This design was run with modified .lib files in place of the original ASAP7 PDK's. Gate delays, capacitances and power were changed (see the excerpt below), so these are not the results of the original ASAP7. The PDK's .lef, .gds and wire RC files are unchanged.

$ cat src/rtl/otp_pkg.sv
// Shared types for the OTP program sequencer and the array controller FSM.
package otp_pkg;

    // Controller operating mode, shared with the array controller FSM.
    typedef enum logic [1:0] {
        MODE_IDLE = 2'd0,
        MODE_PROG = 2'd1,
        MODE_READ = 2'd2
    } mode_t;

    // Sequencer control states.
    typedef enum logic [2:0] {
        StIdle = 3'd0,
        StProg = 3'd1,
        StRead = 3'd2,
        StCmp  = 3'd3,
        StAck  = 3'd4,
        StDone = 3'd5,
        StFail = 3'd6
    } seq_state_t;

    // Largest of three counts; sizes the shared cycle counters.
    function automatic int unsigned max3(input int unsigned a, input int unsigned b,
                                         input int unsigned c);
        int unsigned m;
        m = (a > b) ? a : b;
        return (m > c) ? m : c;
    endfunction

endpackage

$ cat src/rtl/otp_cycle_counter.sv
// Loadable down-counter with a zero flag; saturates at zero.
module otp_cycle_counter
    import otp_pkg::*;
#(
    parameter int unsigned WIDTH = 5
) (
    input  logic             i_clk,
    input  logic             i_rst_n,
    input  logic             i_load,
    input  logic [WIDTH-1:0] i_load_val,
    input  logic             i_dec,
    output logic [WIDTH-1:0] o_count,
    output logic             o_zero
);

    logic [WIDTH-1:0] r_count;

    // Load has priority over decrement; decrement stops at zero.
    always_ff @(posedge i_clk or negedge i_rst_n) begin
        if (!i_rst_n) begin
            r_count <= '0;
        end else if (i_load) begin
            r_count <= i_load_val;
        end else if (i_dec && (r_count != '0)) begin
            r_count <= r_count - WIDTH'(1);
        end
    end

    assign o_count = r_count;
    assign o_zero  = (r_count == '0);

endmodule

$ cat src/rtl/otp_program_sequencer.sv
// Programs one host word into the OTP array column by column, with read-verify and retry.
module otp_program_sequencer
    import otp_pkg::*;
#(
    parameter int unsigned A            = 2,
    parameter int unsigned B            = 2,
    parameter int unsigned PROG_CYCLES  = 8,
    parameter int unsigned READ_CYCLES  = 2,
    parameter int unsigned MAX_RETRY    = 3,
    parameter int unsigned READ_TIMEOUT = 16,
    localparam int unsigned ADDR_WIDTH  = (B > 1) ? $clog2(B) : 1
) (
    input  logic                  clk,
    input  logic                  reset,
    input  logic                  cmd_valid,
    output logic                  cmd_ready,
    input  logic [A*B-1:0]        cmd_word,
    output mode_t                 mode,
    output logic [ADDR_WIDTH-1:0] column,
    output logic [A-1:0]          data_in,
    output logic                  writing_successful,
    input  logic                  read_active,
    input  logic [A-1:0]          data_out,
    output logic                  done,
    output logic                  pass,
    output logic [ADDR_WIDTH-1:0] fail_column
);

    localparam int unsigned RETRY_W = (MAX_RETRY > 0) ? $clog2(MAX_RETRY + 1) : 1;
    localparam int unsigned CNT_W   = $clog2(max3(PROG_CYCLES, READ_CYCLES, READ_TIMEOUT) + 1);

    localparam logic [ADDR_WIDTH-1:0] LAST_COL  = ADDR_WIDTH'(B - 1);
    localparam logic [RETRY_W-1:0]    RETRY_MAX = RETRY_W'(MAX_RETRY);
    localparam logic [CNT_W-1:0]      PROG_LOAD = CNT_W'(PROG_CYCLES - 1);
    localparam logic [CNT_W-1:0]      TOUT_LOAD = CNT_W'(READ_TIMEOUT - 1);
    localparam logic [CNT_W-1:0]      HIGH_LOAD = CNT_W'(READ_CYCLES - 1);

    seq_state_t            r_state, w_state_nxt;
    logic [A*B-1:0]        r_word, w_word_nxt;
    logic [ADDR_WIDTH-1:0] r_col, w_col_nxt;
    logic [RETRY_W-1:0]    r_retry, w_retry_nxt;
    logic [A-1:0]          r_capt, w_capt_nxt;
    logic                  r_pass, w_pass_nxt;
    logic [ADDR_WIDTH-1:0] r_fail_col, w_fail_col_nxt;

    logic [A-1:0]          w_slice;
    logic                  w_slice_zero;
    logic                  w_verified;
    logic                  w_load_prog;
    logic                  w_load_read;
    logic                  w_main_load;
    logic [CNT_W-1:0]      w_main_val;
    logic                  w_main_dec;
    logic                  w_main_zero;
    logic [CNT_W-1:0]      w_main_count;
    logic                  w_high_load;
    logic                  w_high_dec;
    logic                  w_high_zero;
    logic [CNT_W-1:0]      w_high_count;

    assign w_slice      = r_word[r_col*A +: A];
    assign w_slice_zero = (w_slice == '0);
    // OTP bits only go 0->1, so extra ones read back are harmless.
    assign w_verified   = ((r_capt & w_slice) == w_slice);

    // Main counter times the program pulse, then the read_active timeout.
    assign w_main_load = w_load_prog | w_load_read;
    assign w_main_val  = w_load_prog ? PROG_LOAD : TOUT_LOAD;
    assign w_main_dec  = ((r_state == StProg) && !w_slice_zero) ||
                         ((r_state == StRead) && !read_active);

    // High counter measures consecutive read_active cycles; any low cycle restarts it.
    assign w_high_load = w_load_read || ((r_state == StRead) && !read_active);
    assign w_high_dec  = (r_state == StRead) && read_active;

    otp_cycle_counter #(
        .WIDTH(CNT_W)
    ) u_main_cnt (
        .i_clk      (clk),
        .i_rst_n    (reset),
        .i_load     (w_main_load),
        .i_load_val (w_main_val),
        .i_dec      (w_main_dec),
        .o_count    (w_main_count),
        .o_zero     (w_main_zero)
    );

    otp_cycle_counter #(
        .WIDTH(CNT_W)
    ) u_high_cnt (
        .i_clk      (clk),
        .i_rst_n    (reset),
        .i_load     (w_high_load),
        .i_load_val (HIGH_LOAD),
        .i_dec      (w_high_dec),
        .o_count    (w_high_count),
        .o_zero     (w_high_zero)
    );

    // State and datapath registers; reset aborts any command in flight.
    always_ff @(posedge clk or negedge reset) begin
        if (!reset) begin
            r_state    <= StIdle;
            r_word     <= '0;
            r_col      <= '0;
            r_retry    <= '0;
            r_capt     <= '0;
            r_pass     <= 1'b0;
            r_fail_col <= '0;
        end else begin
            r_state    <= w_state_nxt;
            r_word     <= w_word_nxt;
            r_col      <= w_col_nxt;
            r_retry    <= w_retry_nxt;
            r_capt     <= w_capt_nxt;
            r_pass     <= w_pass_nxt;
            r_fail_col <= w_fail_col_nxt;
        end
    end

    // Next-state, datapath updates and FSM-facing outputs.
    always_comb begin
        w_state_nxt        = r_state;
        w_word_nxt         = r_word;
        w_col_nxt          = r_col;
        w_retry_nxt        = r_retry;
        w_capt_nxt         = r_capt;
        w_pass_nxt         = r_pass;
        w_fail_col_nxt     = r_fail_col;
        w_load_prog        = 1'b0;
        w_load_read        = 1'b0;
        mode               = MODE_IDLE;
        data_in            = '0;
        writing_successful = 1'b0;
        done               = 1'b0;
        cmd_ready          = 1'b0;

        unique case (r_state)
            StIdle: begin
                cmd_ready = 1'b1;
                if (cmd_valid) begin
                    w_word_nxt  = cmd_word;
                    w_col_nxt   = '0;
                    w_retry_nxt = '0;
                    w_load_prog = 1'b1;
                    w_state_nxt = StProg;
                end
            end
            StProg: begin
                if (w_slice_zero) begin
                    // Nothing to burn in this column: move on without a pulse.
                    if (r_col == LAST_COL) begin
                        w_pass_nxt  = 1'b1;
                        w_state_nxt = StDone;
                    end else begin
                        w_col_nxt   = r_col + ADDR_WIDTH'(1);
                        w_retry_nxt = '0;
                        w_load_prog = 1'b1;
                    end
                end else begin
                    mode    = MODE_PROG;
                    data_in = w_slice;
                    if (w_main_zero) begin
                        w_load_read = 1'b1;
                        w_state_nxt = StRead;
                    end
                end
            end
            StRead: begin
                mode = MODE_READ;
                if (read_active) begin
                    if (w_high_zero) begin
                        w_capt_nxt  = data_out;
                        w_state_nxt = StCmp;
                    end
                end else if (w_main_zero) begin
                    w_pass_nxt     = 1'b0;
                    w_fail_col_nxt = r_col;
                    w_state_nxt    = StFail;
                end
            end
            StCmp: begin
                if (w_verified) begin
                    w_state_nxt = StAck;
                end else if (r_retry < RETRY_MAX) begin
                    w_retry_nxt = r_retry + RETRY_W'(1);
                    w_load_prog = 1'b1;
                    w_state_nxt = StProg;
                end else begin
                    w_pass_nxt     = 1'b0;
                    w_fail_col_nxt = r_col;
                    w_state_nxt    = StFail;
                end
            end
            StAck: begin
                writing_successful = 1'b1;
                if (r_col == LAST_COL) begin
                    w_pass_nxt  = 1'b1;
                    w_state_nxt = StDone;
                end else begin
                    w_col_nxt   = r_col + ADDR_WIDTH'(1);
                    w_retry_nxt = '0;
                    w_load_prog = 1'b1;
                    w_state_nxt = StProg;
                end
            end
            StDone: begin
                done        = 1'b1;
                w_state_nxt = StIdle;
            end
            StFail: begin
                done        = 1'b1;
                w_state_nxt = StIdle;
            end
            default: begin
                w_state_nxt = StIdle;
            end
        endcase
    end

    assign column      = r_col;
    assign pass        = r_pass;
    assign fail_column = r_fail_col;

endmodule
$ cat config.mk
export PLATFORM = asap7
export DESIGN_NAME = otp_program_sequencer
export DESIGN_NICKNAME = d
export VERILOG_FILES = /design/src/rtl/otp_pkg.sv /design/src/rtl/otp_cycle_counter.sv /design/src/rtl/otp_program_sequencer.sv
export SDC_FILE = /design/constraint.sdc
export NUM_CORES = 1
export LEC_CHECK = 0
export BUFFER_PORTS_ARGS = -buffer_cell BUFx4_ASAP7_75t_R
export CORE_MARGIN = 2
export CORE_UTILIZATION = 40
export CORNER = TC
export CTS_CLUSTER_DIAMETER = 5
export CTS_CLUSTER_SIZE = 25
export DETAILED_ROUTE_END_ITERATION = 8
export SETUP_SLACK_MARGIN = 2.0
export SLEW_MARGIN = 20
export SYNTH_ARGS = -nofsm -noshare
export SYNTH_HDL_FRONTEND = slang
export SYNTH_SLANG_ARGS = --single-unit
export TC_NLDM_LIB_FILES = /design/modified/asap7sc7p5t_AO_RVT_TT_nldm_211120.lib /design/modified/asap7sc7p5t_INVBUF_RVT_TT_nldm_220122.lib /design/modified/asap7sc7p5t_OA_RVT_TT_nldm_211120.lib /design/modified/asap7sc7p5t_SIMPLE_RVT_TT_nldm_211120.lib /design/modified/asap7sc7p5t_SEQ_RVT_TT_nldm_220123.lib
$ cat constraint.sdc
# times in ps, capacitances in fF
create_clock -name clk -period 308 [get_ports clk]
set_input_delay 15.4 -clock clk [delete_from_list [all_inputs] [get_ports clk]]
set_output_delay 15.4 -clock clk [all_outputs]
set_load 1 [all_outputs]
$ cat asap7_excerpts/config.mk
# Excerpt of asap7/config.mk
# The design's config.mk overrides what is set with ?=.
export DONT_USE_CELLS          = *x1p*_ASAP7* *xp*_ASAP7*
export DONT_USE_CELLS          += SDF* ICG*
export PLACE_DENSITY ?= 0.60
export MIN_ROUTING_LAYER       ?= M2
export MIN_CLK_ROUTING_LAYER   ?= M4
export MAX_ROUTING_LAYER       ?= M7
$ cat asap7_excerpts/tech.lef
# Excerpt of asap7/lef/asap7_tech_1x_201209.lef
LAYER M2
  TYPE ROUTING ;
  DIRECTION HORIZONTAL ;
  WIDTH 0.018 ;
  PITCH 0.045 0.036 ;
END M2
LAYER M3
  TYPE ROUTING ;
  DIRECTION VERTICAL ;
  PITCH 0.036 ;
  WIDTH 0.018 ;
END M3
LAYER M4
  TYPE ROUTING ;
  DIRECTION HORIZONTAL ;
  PITCH 0.048 ;
  WIDTH 0.024 ;
END M4
LAYER M5
  TYPE ROUTING ;
  DIRECTION VERTICAL ;
  PITCH 0.048 ;
  WIDTH 0.024 ;
END M5
LAYER M6
  TYPE ROUTING ;
  DIRECTION HORIZONTAL ;
  PITCH 0.064 ;
  WIDTH 0.032 ;
END M6
LAYER M7
  TYPE ROUTING ;
  DIRECTION VERTICAL ;
  PITCH 0.064 ;
  WIDTH 0.032 ;
  TYPE ROUTING ;
  DIRECTION VERTICAL ;
END M7
# Excerpt of asap7/lef/asap7sc7p5t_28_R_1x_220121a.lef
SITE asap7sc7p5t
  CLASS CORE ;
  SIZE 0.054 BY 0.270 ;
END asap7sc7p5t
$ cat asap7_excerpts/setRC.tcl
# Excerpt of asap7/setRC.tcl
# kohm/um and fF/um, for estimates until the routed wires are extracted.
set_layer_rc -layer M2 -resistance 4.62311E-02 -capacitance 1.84542E-01
set_layer_rc -layer M3 -resistance 3.63251E-02 -capacitance 1.53955E-01
set_layer_rc -layer M4 -resistance 2.03083E-02 -capacitance 1.89434E-01
set_layer_rc -layer M5 -resistance 1.93005E-02 -capacitance 1.71593E-01
set_layer_rc -layer M6 -resistance 1.18619E-02 -capacitance 1.76146E-01
set_layer_rc -layer M7 -resistance 1.25311E-02 -capacitance 1.47030E-01
set_wire_rc -signal -resistance 3.23151E-02 -capacitance 1.73323E-01
set_wire_rc -clock -resistance 5.13971E-02 -capacitance 1.44549E-01
$ cat asap7_excerpts/modified/cells.lib
/* modified .lib: these are not the original PDK's values */
/* An excerpt, not the whole library; the values are the modified ones that the flow read. It holds,
   for a selection of cell families, the type with the most total area after synthesis of the first
   run. It also covers part of the worst setup path after synthesis of the first run. Some of that
   path's arcs have their delay table, with only the index points near the path's slews and loads.
   Where several tables fit an arc's edges, the slowest sets its delay; tables that set no delay on
   this path are left out. The other tables are samples, cut to their first index points. All files
   have the units and conditions of the first. Other cells, attributes and tables are omitted. */
/* /design/modified/asap7sc7p5t_AO_RVT_TT_nldm_211120.lib (modified) */
library (asap7sc7p5t_AO_RVT_TT_nldm_211120) {
  delay_model : table_lookup;
  capacitive_load_unit (1,ff);
  leakage_power_unit : "1pW";
  time_unit : "1ps";
  voltage_unit : "1V";
  input_threshold_pct_fall : 50;
  input_threshold_pct_rise : 50;
  nom_voltage : 0.7;
  output_threshold_pct_fall : 50;
  output_threshold_pct_rise : 50;
  slew_lower_threshold_pct_fall : 10;
  slew_lower_threshold_pct_rise : 10;
  slew_upper_threshold_pct_fall : 90;
  slew_upper_threshold_pct_rise : 90;
  lu_table_template (delay_template_7x7_x1) {
    variable_1 : input_net_transition;
    variable_2 : total_output_net_capacitance;
  }
  power_lut_template (power_template_7x7_x1) {
    variable_1 : input_transition_time;
    variable_2 : total_output_net_capacitance;
  }
  cell (AO21x1_ASAP7_75t_R) {
    area : 0.08748;
    leakage_power () {
      value : 134.68;
    }
    pin (Y) {
      direction : output;
      function : "(A1 * A2) + (B)";
      internal_power () {
        related_pin : "B";
        when : "(!A1 * !A2)";
        rise_power (power_template_7x7_x1) {
          index_1 ("5, 10, 20");
          index_2 ("0.72, 1.44");
          values ( \
            "0.174855, 0.181868", \
            "0.167658, 0.174275", \
            "0.160606, 0.166183" \
          );
        }
      }
    }
    pin (A1) {
      direction : input;
      capacitance : 0.628308;
    }
    pin (A2) {
      direction : input;
      capacitance : 0.644123;
    }
    pin (B) {
      direction : input;
      capacitance : 0.644933;
    }
  }
  cell (AOI21x1_ASAP7_75t_R) {
    area : 0.11664;
    pin (Y) {
      direction : output;
      function : "(!A1 * !B) + (!A2 * !B)";
      timing () {
        related_pin : "B";
        timing_sense : negative_unate;
        timing_type : combinational;
        when : "(A1 * !A2)";
        cell_rise (delay_template_7x7_x1) {
          index_1 ("5, 10, 20");
          index_2 ("0.72, 1.44");
          values ( \
            "11.612, 14.8818", \
            "13.2821, 16.6112", \
            "16.8151, 20.2531" \
          );
        }
      }
    }
    pin (A1) {
      direction : input;
      capacitance : 1.25715;
    }
    pin (A2) {
      direction : input;
      capacitance : 1.08852;
    }
    pin (B) {
      direction : input;
      capacitance : 1.28184;
    }
  }
}
/* /design/modified/asap7sc7p5t_INVBUF_RVT_TT_nldm_220122.lib (modified) */
library (asap7sc7p5t_INVBUF_RVT_TT_nldm_211120) {
  lu_table_template (delay_template_7x7_x1) {
    variable_1 : input_net_transition;
    variable_2 : total_output_net_capacitance;
  }
  cell (BUFx6f_ASAP7_75t_R) {
    area : 0.1458;
    leakage_power () {
      value : 339.696;
    }
    pin (Y) {
      direction : output;
      function : "A";
      timing () {
        related_pin : "A";
        timing_sense : positive_unate;
        timing_type : combinational;
        cell_rise (delay_template_7x7_x1) {
          index_1 ("20, 40");
          index_2 ("2.88, 5.76");
          values ( \
            "19.7255, 22.1322", \
            "24.7103, 27.1907" \
          );
        }
      }
    }
    pin (A) {
      direction : input;
      capacitance : 1.74416;
    }
  }
  cell (INVx1_ASAP7_75t_R) {
    area : 0.04374;
    leakage_power () {
      value : 58.321;
    }
    pin (Y) {
      direction : output;
      function : "!A";
      timing () {
        related_pin : "A";
        timing_sense : negative_unate;
        timing_type : combinational;
        cell_rise (delay_template_7x7_x1) {
          index_1 ("5, 10");
          index_2 ("0.72, 1.44, 2.88");
          values ( \
            "4.90408, 6.98729, 11.0586", \
            "6.17655, 8.24729, 12.2922" \
          );
        }
      }
    }
    pin (A) {
      direction : input;
      capacitance : 0.886497;
    }
  }
}
/* /design/modified/asap7sc7p5t_OA_RVT_TT_nldm_211120.lib (modified) */
library (asap7sc7p5t_OA_RVT_TT_nldm_211120) {
  lu_table_template (delay_template_7x7_x1) {
    variable_1 : input_net_transition;
    variable_2 : total_output_net_capacitance;
  }
  cell (OA21x2_ASAP7_75t_R) {
    area : 0.10206;
    leakage_power () {
      value : 261.398;
    }
    pin (Y) {
      direction : output;
      function : "(A1 * B) + (A2 * B)";
      timing () {
        related_pin : "A1";
        timing_sense : positive_unate;
        timing_type : combinational;
        cell_rise (delay_template_7x7_x1) {
          index_1 ("5, 10");
          index_2 ("1.44, 2.88, 5.76");
          values ( \
            "14.7244, 17.2989, 21.7673", \
            "15.7861, 18.3588, 22.8217" \
          );
        }
      }
    }
    pin (A1) {
      direction : input;
      capacitance : 0.560231;
    }
    pin (A2) {
      direction : input;
      capacitance : 0.59074;
    }
    pin (B) {
      direction : input;
      capacitance : 0.578381;
    }
  }
}
/* /design/modified/asap7sc7p5t_SIMPLE_RVT_TT_nldm_211120.lib (modified) */
library (asap7sc7p5t_SIMPLE_RVT_TT_nldm_211120) {
  lu_table_template (delay_template_7x7_x1) {
    variable_1 : input_net_transition;
    variable_2 : total_output_net_capacitance;
  }
  power_lut_template (power_template_7x7_x1) {
    variable_1 : input_transition_time;
    variable_2 : total_output_net_capacitance;
  }
  cell (AND2x2_ASAP7_75t_R) {
    area : 0.08748;
    leakage_power () {
      value : 154.28;
    }
    pin (Y) {
      direction : output;
      function : "(A * B)";
    }
    pin (A) {
      direction : input;
      capacitance : 0.517159;
    }
    pin (B) {
      direction : input;
      capacitance : 0.563165;
    }
  }
  cell (AND3x4_ASAP7_75t_R) {
    area : 0.20412;
    pin (Y) {
      direction : output;
      function : "(A * B * C)";
      timing () {
        related_pin : "B";
        timing_sense : positive_unate;
        timing_type : combinational;
        cell_rise (delay_template_7x7_x1) {
          index_1 ("5, 10, 20, 40");
          index_2 ("2.88, 5.76");
          values ( \
            "32.2705, 37.3", \
            "33.9807, 39.0133", \
            "36.9788, 41.9922", \
            "42.2324, 47.2647" \
          );
        }
      }
    }
    pin (A) {
      direction : input;
      capacitance : 1.06455;
    }
    pin (B) {
      direction : input;
      capacitance : 1.01954;
    }
    pin (C) {
      direction : input;
      capacitance : 1.05373;
    }
  }
  cell (AND5x1_ASAP7_75t_R) {
    area : 0.11664;
    pin (Y) {
      direction : output;
      function : "(A * B * C * D * E)";
      timing () {
        related_pin : "E";
        timing_sense : positive_unate;
        timing_type : combinational;
        cell_fall (delay_template_7x7_x1) {
          index_1 ("40, 80");
          index_2 ("5.76, 11.52");
          values ( \
            "61.9928, 84.5198", \
            "75.3778, 97.9213" \
          );
        }
      }
    }
    pin (A) {
      direction : input;
      capacitance : 0.551536;
    }
    pin (B) {
      direction : input;
      capacitance : 0.500398;
    }
    pin (C) {
      direction : input;
      capacitance : 0.499405;
    }
    pin (D) {
      direction : input;
      capacitance : 0.500945;
    }
    pin (E) {
      direction : input;
      capacitance : 0.540376;
    }
  }
  cell (NAND2x1_ASAP7_75t_R) {
    area : 0.08748;
    leakage_power () {
      value : 76.6378;
    }
    pin (Y) {
      direction : output;
      function : "(!A) + (!B)";
      timing () {
        related_pin : "A";
        timing_sense : negative_unate;
        timing_type : combinational;
        cell_rise (delay_template_7x7_x1) {
          index_1 ("5, 10");
          index_2 ("0.72, 1.44");
          values ( \
            "9.13185, 11.7403", \
            "10.6414, 13.3355" \
          );
        }
      }
    }
    pin (A) {
      direction : input;
      capacitance : 1.41596;
    }
    pin (B) {
      direction : input;
      capacitance : 1.41617;
    }
  }
  cell (NOR2x1_ASAP7_75t_R) {
    area : 0.08748;
    leakage_power () {
      value : 86.9866;
    }
    pin (Y) {
      direction : output;
      function : "(!A * !B)";
      timing () {
        related_pin : "A";
        timing_sense : negative_unate;
        timing_type : combinational;
        cell_rise (delay_template_7x7_x1) {
          index_1 ("5, 10");
          index_2 ("0.72, 1.44");
          values ( \
            "7.02708, 9.15136", \
            "8.16553, 10.3066" \
          );
        }
      }
      internal_power () {
        related_pin : "B";
        rise_power (power_template_7x7_x1) {
          index_1 ("5, 10, 20");
          index_2 ("0.72, 1.44");
          values ( \
            "0.250889, 0.255806", \
            "0.242935, 0.250501", \
            "0.237474, 0.241505" \
          );
        }
      }
    }
    pin (A) {
      direction : input;
      capacitance : 1.14155;
    }
    pin (B) {
      direction : input;
      capacitance : 1.15959;
    }
  }
  cell (OR3x1_ASAP7_75t_R) {
    area : 0.08748;
    leakage_power () {
      value : 88.9079;
    }
    pin (Y) {
      direction : output;
      function : "(A) + (B) + (C)";
      timing () {
        related_pin : "A";
        timing_sense : positive_unate;
        timing_type : combinational;
        cell_rise (delay_template_7x7_x1) {
          index_1 ("5, 10, 20");
          index_2 ("0.72, 1.44, 2.88");
          values ( \
            "9.57938, 11.7828, 15.9701", \
            "10.7859, 12.9851, 17.1791", \
            "12.8559, 15.0605, 19.259" \
          );
        }
      }
    }
    pin (A) {
      direction : input;
      capacitance : 0.561934;
    }
    pin (B) {
      direction : input;
      capacitance : 0.525409;
    }
    pin (C) {
      direction : input;
      capacitance : 0.525681;
    }
  }
  cell (TIEHIx1_ASAP7_75t_R) {
    area : 0.04374;
    leakage_power () {
      value : 1.28894;
    }
    pin (H) {
      direction : output;
      function : "1";
    }
  }
  cell (XOR2x2_ASAP7_75t_R) {
    area : 0.16038;
    leakage_power () {
      value : 222.544;
    }
    pin (Y) {
      direction : output;
      function : "(A * !B) + (!A * B)";
      timing () {
        related_pin : "A";
        timing_sense : positive_unate;
        timing_type : combinational;
        when : "!B";
        cell_rise (delay_template_7x7_x1) {
          index_1 ("5, 10");
          index_2 ("1.44, 2.88, 5.76");
          values ( \
            "18.8138, 22.0046, 27.473", \
            "19.7991, 22.9876, 28.4559" \
          );
        }
      }
    }
    pin (A) {
      direction : input;
      capacitance : 0.939254;
    }
    pin (B) {
      direction : input;
      capacitance : 0.991472;
    }
  }
}
/* /design/modified/asap7sc7p5t_SEQ_RVT_TT_nldm_220123.lib (modified) */
library (asap7sc7p5t_SEQ_RVT_TT_nldm_220123) {
  lu_table_template (delay_template_7x7) {
    variable_1 : input_net_transition;
    variable_2 : total_output_net_capacitance;
  }
  power_lut_template (passive_power_template_7x1) {
    variable_1 : input_transition_time;
  }
  cell (DFFASRHQNx1_ASAP7_75t_R) {
    area : 0.37908;
    leakage_power () {
      value : 274.127;
    }
    pin (QN) {
      direction : output;
      function : "IQN";
      timing () {
        related_pin : "CLK";
        timing_sense : non_unate;
        timing_type : rising_edge;
        cell_rise (delay_template_7x7) {
          index_1 ("5, 10, 20");
          index_2 ("5.76, 11.52");
          values ( \
            "98.8859, 129.234", \
            "101.048, 131.396", \
            "105.246, 135.62" \
          );
        }
      }
    }
    pin (CLK) {
      direction : input;
      capacitance : 0.680462;
      internal_power () {
        when : "(!D * !RESETN * !SETN * !QN)";
        rise_power (passive_power_template_7x1) {
          index_1 ("5, 10, 20");
          values ( \
            "0.277695, 0.274672, 0.269597" \
          );
        }
      }
    }
    pin (D) {
      direction : input;
      capacitance : 0.825668;
    }
    pin (RESETN) {
      direction : input;
      capacitance : 1.08749;
    }
    pin (SETN) {
      direction : input;
      capacitance : 1.58679;
    }
    ff (IQN,IQNN) {
      clear : "!SETN";
      clocked_on : "CLK";
      next_state : "!D";
      preset : "!RESETN";
    }
  }
}
The following results are with the modified .lib, not the original.
== The excerpt's cells in the synthesized netlist of the first run ==
Instances and area
  DFFASRHQNx1: count 24, area of all instances 9.098 um^2
  NOR2x1: count 16, area of all instances 1.400 um^2
  AO21x1: count 11, area of all instances 0.962 um^2
  AND2x2: count 9, area of all instances 0.787 um^2
  OA21x2: count 7, area of all instances 0.714 um^2
  INVx1: count 16, area of all instances 0.700 um^2
  NAND2x1: count 7, area of all instances 0.612 um^2
  AOI21x1: count 5, area of all instances 0.583 um^2
  OR3x1: count 6, area of all instances 0.525 um^2
  XOR2x2: count 3, area of all instances 0.481 um^2
  AND5x1: count 3, area of all instances 0.350 um^2
  BUFx6f: count 2, area of all instances 0.292 um^2
  AND3x4: count 1, area of all instances 0.204 um^2
  TIEHIx1: count 1, area of all instances 0.044 um^2
  other types (19): count 46, area of all instances 5.045 um^2
  total: count 157, area of all instances 21.797 um^2

== Worst setup path after synthesis of the first run, arc by arc ==
Ideal clock, no wire load.
Launch
  path type: reg2reg
  launch clock arrival: 0.0 ps
Arc by arc
  DFFASRHQNx1: pins CLK -> QN, edge in and out rise -> rise, input transition 0.0 ps, fanout 10, load 6.85 fF, cell delay 102.5 ps
  AND3x2: pins A -> Y, edge in and out rise -> rise, input transition 90.2 ps, fanout 1, load 1.74 fF, cell delay 56.7 ps
  BUFx6f: pins A -> Y, edge in and out rise -> rise, input transition 21.2 ps, fanout 5, load 4.39 fF, cell delay 21.3 ps
  AND3x4: pins B -> Y, edge in and out rise -> rise, input transition 11.0 ps, fanout 5, load 4.33 fF, cell delay 36.8 ps
  AOI211x1: pins C -> Y, edge in and out rise -> fall, input transition 21.1 ps, fanout 3, load 2.59 fF, cell delay 22.0 ps
  AND5x1: pins E -> Y, edge in and out fall -> fall, input transition 48.9 ps, fanout 1, load 1.28 fF, cell delay 47.4 ps
  AOI21x1: pins B -> Y, edge in and out fall -> rise, input transition 15.8 ps, fanout 1, load 0.83 fF, cell delay 15.8 ps
At the end point
  data arrival time: 302.5 ps
  data required time: 272.8 ps
  path slack: -29.7 ps

The following results are with the modified .lib, not the original.
==> results of run 1 <==
power by group through the flow:
stage / logic, mW / registers, mW / clock network, mW
2_1_floorplan: 0.388 / 0.188 / 0
3_3_place_gp: 0.498 / 0.184 / 0
3_5_place_dp: 0.501 / 0.184 / 0
4_1_cts: 0.541 / 0.178 / 0.0542
5_1_grt: 0.573 / 0.181 / 0.0564
6_report: 0.555 / 0.178 / 0.0528
how the worst max path moves through the flow:
| stage | start | to | slack (ps) | cells past startpoint |
|---|---|---|---|---|
| floorplan | r_state[2] | u_high_cnt.o_count[3] | -20 | 6 |
| finish | r_state[2] | column | -1 | 8 |
| detailed placement | r_state[1] | r_state[0] | -5 | 5 |
| global route | r_state[2] | column | -9 | 8 |
| CTS | r_state[1] | r_state[0] | -1 | 7 |
| global placement | r_state[1] | r_state[0] | 0.4 | 5 |
per-stage QoR:
stage	area (um2)	instances	setup TNS [ps]	setup slack [ps]	util, %
detailed placement	27.0	259	-4.58	-4.58	52.8
global placement	27.0	259	0	0.402	52.8
global route	29.6	286	-43.4	-8.61	57.9
floorplan	22.9	180	-43.4	-20.3	-
CTS	29.2	284	-1.05	-1.05	57.1
finish	29.6	286	-1.13	-1.13	57.9
registers in the layout, summed over array words and instances, names as in the netlist:
name and count:
fail_column 1, pass 1, r_retry 2, column 1
r_capt 2, u_main_cnt.o_count 5, r_word 4, r_state 3
u_high_cnt.o_count 5
area by class of cell:
| cell class | count | area, um2 |
|---|---|---|
| fill | 278 | 21.5 |
| tie | 24 | 1.05 |
| timing repair buffer | 56 | 5.10 |
| inverter | 18 | 0.831 |
| multi-input combinational | 109 | 11.8 |
| clock buffer | 3 | 0.219 |
| tap | 52 | 1.52 |
| sequential | 24 | 9.10 |
worst max-delay path, cell delays in order, from the launching register on:
cell,delay (ps)
DFFASRHQNx1,109
AND2x2,48
AND2x4,27
OAI21x1,10
INVx2,15
BUFx3,22
OR3x1,21
AO32x1,35
INVx1,8
per-layer routing:
layer,up-vias,wire length (um)
M7,-,0
M6,0,0
M5,0,8
M4,15,32
M3,62,226
M2,929,169
M1,667,-
what timing repair did:
item,4_1_cts,5_1_grt
resized for setup,3,5
cloned,0,0
hold buffers,16,0
setup endpoints to repair,8,11
pin swaps,5,6
endpoints found under the hold margin,32,0
setup buffers,6,2
logic make-up after synthesis:
kind of cell	share of synthesized area, %
other	0.201
xor gates and xnor gates	4.48
AOI/OAI and AO/OA	17.2
DFF	41.7
buffers and inverters	6.29
and+or+nand+nor	30.1
placed cells by master (no fill, tap or decap), types with 4 or more instances in the layout:
cell         Yosys  final
DFFASRHQNx1     24     24
TIEHIx1          1     24
BUFx2            2     19
BUFx3            0     19
BUFx4            0     18
NOR2x1          16     16
INVx1           16     15
AO21x1          11     11
NAND2x1          7      7
OA21x2           7      7
AND2x2           9      7
AND3x1           7      6
OA211x2          6      6
OR3x1            6      6
OR2x2            5      5
AOI21x1          5      5
AND2x4           2      4
==> results.yml, run 1 <==
sta:
  finalHoldViolCount: 0
  period_share_pct: 100
  skew_ps: 6.23
  slew_headroom_pct: 55.4
  layout_setup_ws_ps: -1.13
  rsz0062_at_grt: "true"
  min_period_ps: 309
  tightest_slew_ps: 143
  finalMaxSlewViolations: 0
  finalSetupViolations: 1
  fmax_ghz: 3.23
  whs_ps: 2.79
pwr:
  p_per_area_mw_per_mm2: 26500
  clkPwrFrac_pct: 6.7
  leakagePower_nw: 22.7
  p_sw_uw: 291
  power.share.sequential_pct: 22.7
  p_int_uw: 494
  power_uw: 785
  ir_worst_vdd_v: 0.00467
  power_frac_comb_pct: 70.6
  p_sw_share_pct: 37.1
synth:
  synth.avg_cell_area_um2: 0.139
  postSynthCellCount: 157
  ys_seq_elements: 24
  synth_cell_types: 33
  synth_area_um2: 21.8
  yosysWarnings: 1
  synth.largest_area_cell: "DFFASRHQNx1"
  synth-async-reset-ratio_pct: 100
  yosysMostFrequentCell: "DFFASRHQNx1"
  yosysSeqAreaShare_pct: 41.7
  synth_area_leaders: "DFFASRHQNx1, NOR2x1, AO21x1, AND2x2, OA21x2"
  synth_common_cells: "DFFASRHQNx1, INVx1, NOR2x1, AO21x1, AND2x2"
  ys.flop_type: "DFFASRHQNx1"
  synth_top_area_share_pct: 41.7
global_route:
  grt.m2_usage_pct: 9.22
  grt-ovfl-total: 0
  grt_util_m3_pct: 8.72
  grt_pass1_wl_um: 711
  grt_pass1_vias: 1543
  track_usage_pct: 4.25
  m4_usage_pct: 1.49
  grt_start_max_net_pins: 25
  busiest_layer: "M2"
setup_path:
  cp_data_arrival_time_ps: 354
  path_class: "register to register"
  worstSetupStartpointType: "register"
  rr_endpoint: "column"
  cp_max_fo: 6
  regToRegSetupSlack_ps: -1
  required_ps: 353
  r2r_start: "r_state[2]"
  worstSetupEndpointType: "register"
  ff2ff_path_depth: 8
clocking:
  cts_tree: "built"
  clk_latency_ps: 57
  clkSinkCount: 24
  clock_path_buffers: 2
  clkTransAtPathRegs_ps: 53
  clockRootBuffer: "BUFx2"
  numCtsBuffers: 3
  cts.htree.levels: 1
floorplanning:
  dieWidth_um: 11.4
  coreArea_um2: 51.2
  pin_count: 20
  die_area_um2: 130
  rows: 26
  initial_utilization_pct: 42.6
  die-height_um: 11.4
place:
  port_buffers: 19
  gp_congestion: 0.540
  dp_hpwl_um: 339
flow_run:
  cap_violations: 0
drt:
  drt_pre_antenna_iters: 2
  drcViolationCount: 0
  wl_per_cell_um: 1.52
  wl_um: 436
  vias: 1673
  drtAntennaViolNets: 0
  routed_via_density: 5.85
  drt_iter0_markers: 29
finish:
  layout-drive-gt1-share_pct: 44.0
  area_growth_pct: 35.9
  fin_nets: 246
  num_antenna_cells: 0
min_path:
  min_path_type: "input pin to async pin"
status:
  violations: "negative setup slack"
  outcome: "finished, violations left"
Note: power is estimated with default switching activity, not from simulation.
==> run 2: changes to the inputs <==
--- a/config.mk
+++ b/config.mk
@@ -14,2 +14,3 @@
 export DETAILED_ROUTE_END_ITERATION = 8
+export HOLD_SLACK_MARGIN = 2.0
 export SETUP_SLACK_MARGIN = 2.0
==> constraint.sdc (replaced) <==
# times in ps, capacitances in fF
create_clock -name clk -period 308 [get_ports clk]
set_input_delay 61.6 -clock clk [delete_from_list [all_inputs] [get_ports clk]]
set_output_delay 61.6 -clock clk [all_outputs]
set_load 1 [all_outputs]
The following results are with the modified .lib, not the original.
==> run 2 against run 1 <==
Compared with the run above:
- the run still ends with negative setup slack unresolved
- worst setup slack got worse by 23 ps
- core utilization grew 0.91 points
- hold slack better by 7.8 ps
- combinational power is 10% higher
- register-to-register slack got worse by 11 ps
- wire length grew 3.0%
==> results.yml, run 2 (synthesized netlist as in run 1, its figures left out) <==
sta:
  tightest_slew_ps: 81.2
  finalMaxSlewViolations: 0
  finalHoldViolCount: 0
  min_period_ps: 332
  slew_headroom_pct: 74.6
  finalSetupViolations: 17
  rsz0062_at_grt: "true"
  whs_ps: 10.6
  period_share_pct: 108
  fmax_ghz: 3.01
  tns_ps: -225
  skew_ps: 6.35
  layout_setup_ws_ps: -24.4
floorplanning:
  pin_count: 20
  coreArea_um2: 51.2
  die_area_um2: 130
  initial_utilization_pct: 42.6
  rows: 26
  die-height_um: 11.4
  dieWidth_um: 11.4
finish:
  fin_area_um2: 30.1
  instances_no_fill: 280
  post-route-util_pct: 58.8
  final_common_cell: "BUFx3"
  fin_nets: 239
  layout-drive-gt1-share_pct: 43.9
  num_antenna_cells: 0
  final_cell_mix: "BUFx3, DFFASRHQNx1, TIEHIx1"
  area_growth_pct: 38.1
drt:
  drtAntennaViolNets: 0
  wl_um: 449
  wl_per_cell_um: 1.60
  drt_pre_antenna_iters: 2
  drt_iter0_markers: 11
  vias: 1661
  routed_via_density: 5.93
  drcViolationCount: 0
status:
  outcome: "finished, violations left"
  violations: "negative setup slack"
setup_path:
  worstSetupEndpointType: "primary output"
  worstSetupStartpointType: "register"
  crit_family: "flip-flops"
  crit_path_max_incr_delay_ps: 104
  r2r_start: "r_state[1]"
  cp_slowest_cell: "DFFASRHQNx1"
  cp_data_arrival_time_ps: 271
  path_class: "register to primary output"
  cp_common_cell: "AND2x4"
  worst-path-buf-inv: 1
  path_cells: "AND2x2 > AND2x4 > AND2x4 > BUFx6f"
  rr_endpoint: "u_high_cnt.o_count[3]"
  cp_max_fo: 4
  ff2ff_path_depth: 7
  regToRegSetupSlack_ps: -12
  required_ps: 246
pwr:
  p_int_uw: 546
  p_sw_uw: 310
  power_frac_comb_pct: 71.5
  clkPwrFrac_pct: 7.6
  power.share.sequential_pct: 20.9
  leakagePower_nw: 24.5
  power_uw: 856
  p_sw_share_pct: 36.2
  ir_worst_vdd_v: 0.00557
  p_per_area_mw_per_mm2: 28400
global_route:
  grt_pass1_vias: 1557
  track_usage_pct: 4.36
  grt_start_max_net_pins: 25
  grt-ovfl-total: 0
  grt_pass1_wl_um: 729
clocking:
  clkSinkCount: 24
  clkTransAtPathRegs_ps: 56
  clockRootBuffer: "BUFx2"
  numCtsBuffers: 3
  cts.htree.levels: 1
  clock_path_buffers: 2
  clk_latency_ps: 59
  cts_tree: "built"
place:
  port_buffers: 19
  dp.cells: 260
  dp_worst_setup_slack_ps: -5.10
  place_area_um2: 27.1
  gp_congestion: 0.538
  dp_hpwl_um: 342
flow_run:
  cap_violations: 0
min_path:
  min_path_type: "input pin to async pin"
[run 2: area by class of cell]
class | count | area [um2]
clock buffers | 4 | 0.335
fillers | 284 | 21.1
inverters | 18 | 0.846
well taps | 52 | 1.52
multi-input cells | 109 | 12.2
repair buffers | 49 | 5.02
flip-flops and latches | 24 | 9.10
tie cells | 24 | 1.05
[run 2: timing repair]
| action | in CTS | in global routing |
|---|---|---|
| pin swaps | 14 | 11 |
| hold buffers | 1 | 0 |
| setup endpoints to repair | 13 | 18 |
| resized for setup | 27 | 2 |
| setup buffers | 14 | 2 |
| hold endpoints to repair | 24 | 0 |
[run 2: worst reg2reg max path, stage delays in order, from the launching register on]
cell	delay, ps
DFFASRHQNx1	104
BUFx3	33
INVx2	8
AND3x4	32
AND3x4	35
AND4x2	47
XNOR2x1	21
AND2x4	25
[run 2: how the worst max path moves through the flow]
stage,startpoint,endpoint,slack [ps],cells past startpoint
3_3_place_gp,r_state[1],r_state[0],0.2,5
2_1_floorplan,r_state[2],u_high_cnt.o_count[3],-20,6
3_5_place_dp,r_state[1],r_state[0],-5,5
6_report,r_state[1],data_in[1],-24,4
4_1_cts,r_state[1],data_in[0],-27,4
5_1_grt,r_state[0],mode[1],-31,4
[run 2: per-layer routing]
| metal | GRT usage [%] | routed length [um] | vias up |
|---|---|---|---|
| M7 | 0 | 0 | - |
| M6 | 0 | 0 | 0 |
| M5 | 1.08 | 10 | 0 |
| M4 | 1.52 | 39 | 15 |
| M3 | 9.01 | 225 | 90 |
| M2 | 9.48 | 172 | 902 |
| M1 | - | - | 654 |
[run 2: power by group through the flow]
| stage | clock (mW) | combinational (mW) | sequential, mW |
|---|---|---|---|
| 2_1_floorplan | 0 | 0.388 | 0.188 |
| 3_3_place_gp | 0 | 0.495 | 0.188 |
| 3_5_place_dp | 0 | 0.499 | 0.188 |
| 4_1_cts | 0.0655 | 0.599 | 0.179 |
| 5_1_grt | 0.0682 | 0.632 | 0.181 |
| 6_report | 0.0651 | 0.612 | 0.179 |
==> run 3: changes to the inputs <==
Settings changed: GPL_TIMING_DRIVEN from default to 0.
The following results are with the modified .lib, not the original.
==> run 3 against run 2 <==
Compared with the run above:
- the flow still finishes with violations (negative setup slack)
- sequential share of layout area grew 0.89 points
- sequential power up 3%
- first-iteration DRC count increased to 2.9 times the previous value
- register-to-register slack worse by 8 ps
- sequential cell count unchanged
- wire length up 0.89%
- critical endpoint unchanged
- clock power down 18%
- worst setup slack lost 7.6 ps
- die area stayed put
- fmax fell by 2.2%
- clock skew is 1.2 ps higher
==> results.yml, run 3 (synthesized netlist as in run 1, its figures left out) <==
drt:
  wl_m4_um: 35
  drtAntennaViolNets: 0
  routed_via_density: 5.96
  wl_per_cell_um: 1.66
  drt_iter0_markers: 32
  wl_um: 453
  wl_m2_um: 172
  drt_pre_antenna_iters: 2
  vias: 1626
  drcViolationCount: 0
  dr_wl_m3_um: 236
clocking:
  clkTransAtPathRegs_ps: 52
  clk_latency_ps: 58
  cts.htree.levels: 1
  numCtsBuffers: 3
  clkSinkCount: 24
  cts_tree: "built"
  clockRootBuffer: "BUFx2"
  clock_path_buffers: 2
pwr:
  clkPwrFrac_pct: 6.5
  power.share.sequential_pct: 22.2
  power_frac_comb_pct: 71.3
  leakagePower_nw: 23.3
  p_per_area_mw_per_mm2: 28300
  p_sw_uw: 302
  p_int_uw: 527
  ir_worst_vdd_v: 0.00457
  p_sw_share_pct: 36.4
global_route:
  grt_pass1_wl_um: 745
  grt_start_max_net_pins: 25
  grt-ovfl-total: 0
  grt_pass1_vias: 1542
  track_usage_pct: 4.51
setup_path:
  path_class: "register to primary output"
  worstSetupStartpointType: "register"
  required_ps: 246
  cp_data_arrival_time_ps: 278
  cp_max_fo: 3
  worstSetupEndpointType: "primary output"
finish:
  final_cell_mix: "DFFASRHQNx1, TIEHIx1, BUFx3"
  fin_nets: 233
  multi_input_area_um2: 12.0
  post-route-util_pct: 57.1
  filler_cell_count: 294
  layout-drive-gt1-share_pct: 40.7
  num_antenna_cells: 0
  area_growth_pct: 34.1
  regArea_um2: 9.10
sta:
  tns_ps: -258
  rsz0062_at_grt: "true"
  finalSetupViolations: 13
  period_share_pct: 110
  slew_headroom_pct: 73.0
  whs_ps: 13.8
  fmax_ghz: 2.94
  finalMaxSlewViolations: 0
  tightest_slew_ps: 86.4
  skew_ps: 7.53
  finalHoldViolCount: 0
  min_period_ps: 340
  layout_setup_ws_ps: -32.0
floorplanning:
  die_area_um2: 130
  coreArea_um2: 51.2
  dieWidth_um: 11.4
  die-height_um: 11.4
  rows: 26
  pin_count: 20
  initial_utilization_pct: 42.6
min_path:
  min_path_type: "input pin to async pin"
status:
  violations: "negative setup slack"
  outcome: "finished, violations left"
place:
  dp_hpwl_um: 336
  port_buffers: 19
  gp_congestion: 0.550
flow_run:
  cap_violations: 0
-- run 3: cell types whose count changed in the layout (fill, tap and decap cells not counted) --
cell	before	now
AND3x2	1	0
AND3x4	6	4
INVx2	2	3
AND3x1	2	5
BUFx3	25	19
BUFx6f	9	10
INVx3	1	0
BUFx4	13	12
BUFx4f	2	0
BUFx5	0	1
-- run 3: worst max-delay path, stage by stage (launching register included) --
cell and delay [ps]:
DFFASRHQNx1 94, BUFx5 36, AND2x4 24, AND2x4 25
AND2x4 24, BUFx6f 16
-- run 3: power groups by stage --
| stage | clock (mW) | combinational [mW] | sequential [mW] |
|---|---|---|---|
| finish | 0.0535 | 0.591 | 0.184 |
| global route | 0.0570 | 0.612 | 0.187 |
| CTS | 0.0544 | 0.583 | 0.184 |
| detailed placement | 0 | 0.471 | 0.194 |
| global placement | 0 | 0.466 | 0.193 |
| floorplan | 0 | 0.388 | 0.188 |
-- run 3: layout make-up --
cell class	instances	area share [%]
inverter	18	2.84
buffer	3	0.998
timing repair buffer	40	14.5
multi-input combinational	109	41.0
tie	24	3.59
sequential	24	31.1
clock buffer	3	0.748
tap	52	5.19
-- run 3: final timing paths --
kind	start	to	slack [ps]	cells past startpoint
min in group clk	data_out[1]	r_capt[1]	20	2
max in group asynchronous	reset	u_high_cnt.o_count[0]	260	2
min reg2reg	u_main_cnt.o_count[4]	u_main_cnt.o_count[4]	72	2
max reg2reg	r_state[1]	fail_column	-20	8
max	r_state[1]	data_in[1]	-32	5
min	reset	u_main_cnt.o_count[2]	14	2
-- run 3: through the flow --
step,power [mW],std cells,cell area (um2),setup WS (ps)
after floorplan,0.576,180,22.9,-20.3
after global placement,0.660,251,26.3,-39.3
after detailed placement,0.664,251,26.3,-41.7
after CTS,0.822,272,29.0,-31.8
after global routing,0.856,273,29.2,-40.7
final,0.829,273,29.2,-32.0
-- run 3: timing repair --
action,CTS,global route
setup endpoints to repair,26,22
hold buffers,1,0
pin swaps,13,6
setup buffers,19,1
endpoints found under the hold margin,24,0
gates resized for setup,24,4
-- run 3: per-layer routing --
layer | up-vias | part of all wire, % | GRT usage [%]
M5 | 0 | 1.8 | 1.17
M2 | 897 | 38 | 9.39
M4 | 15 | 7.7 | 1.93
M7 | - | 0 | 0
M6 | 0 | 0 | 0
M1 | 642 | - | -
M3 | 72 | 52 | 9.32
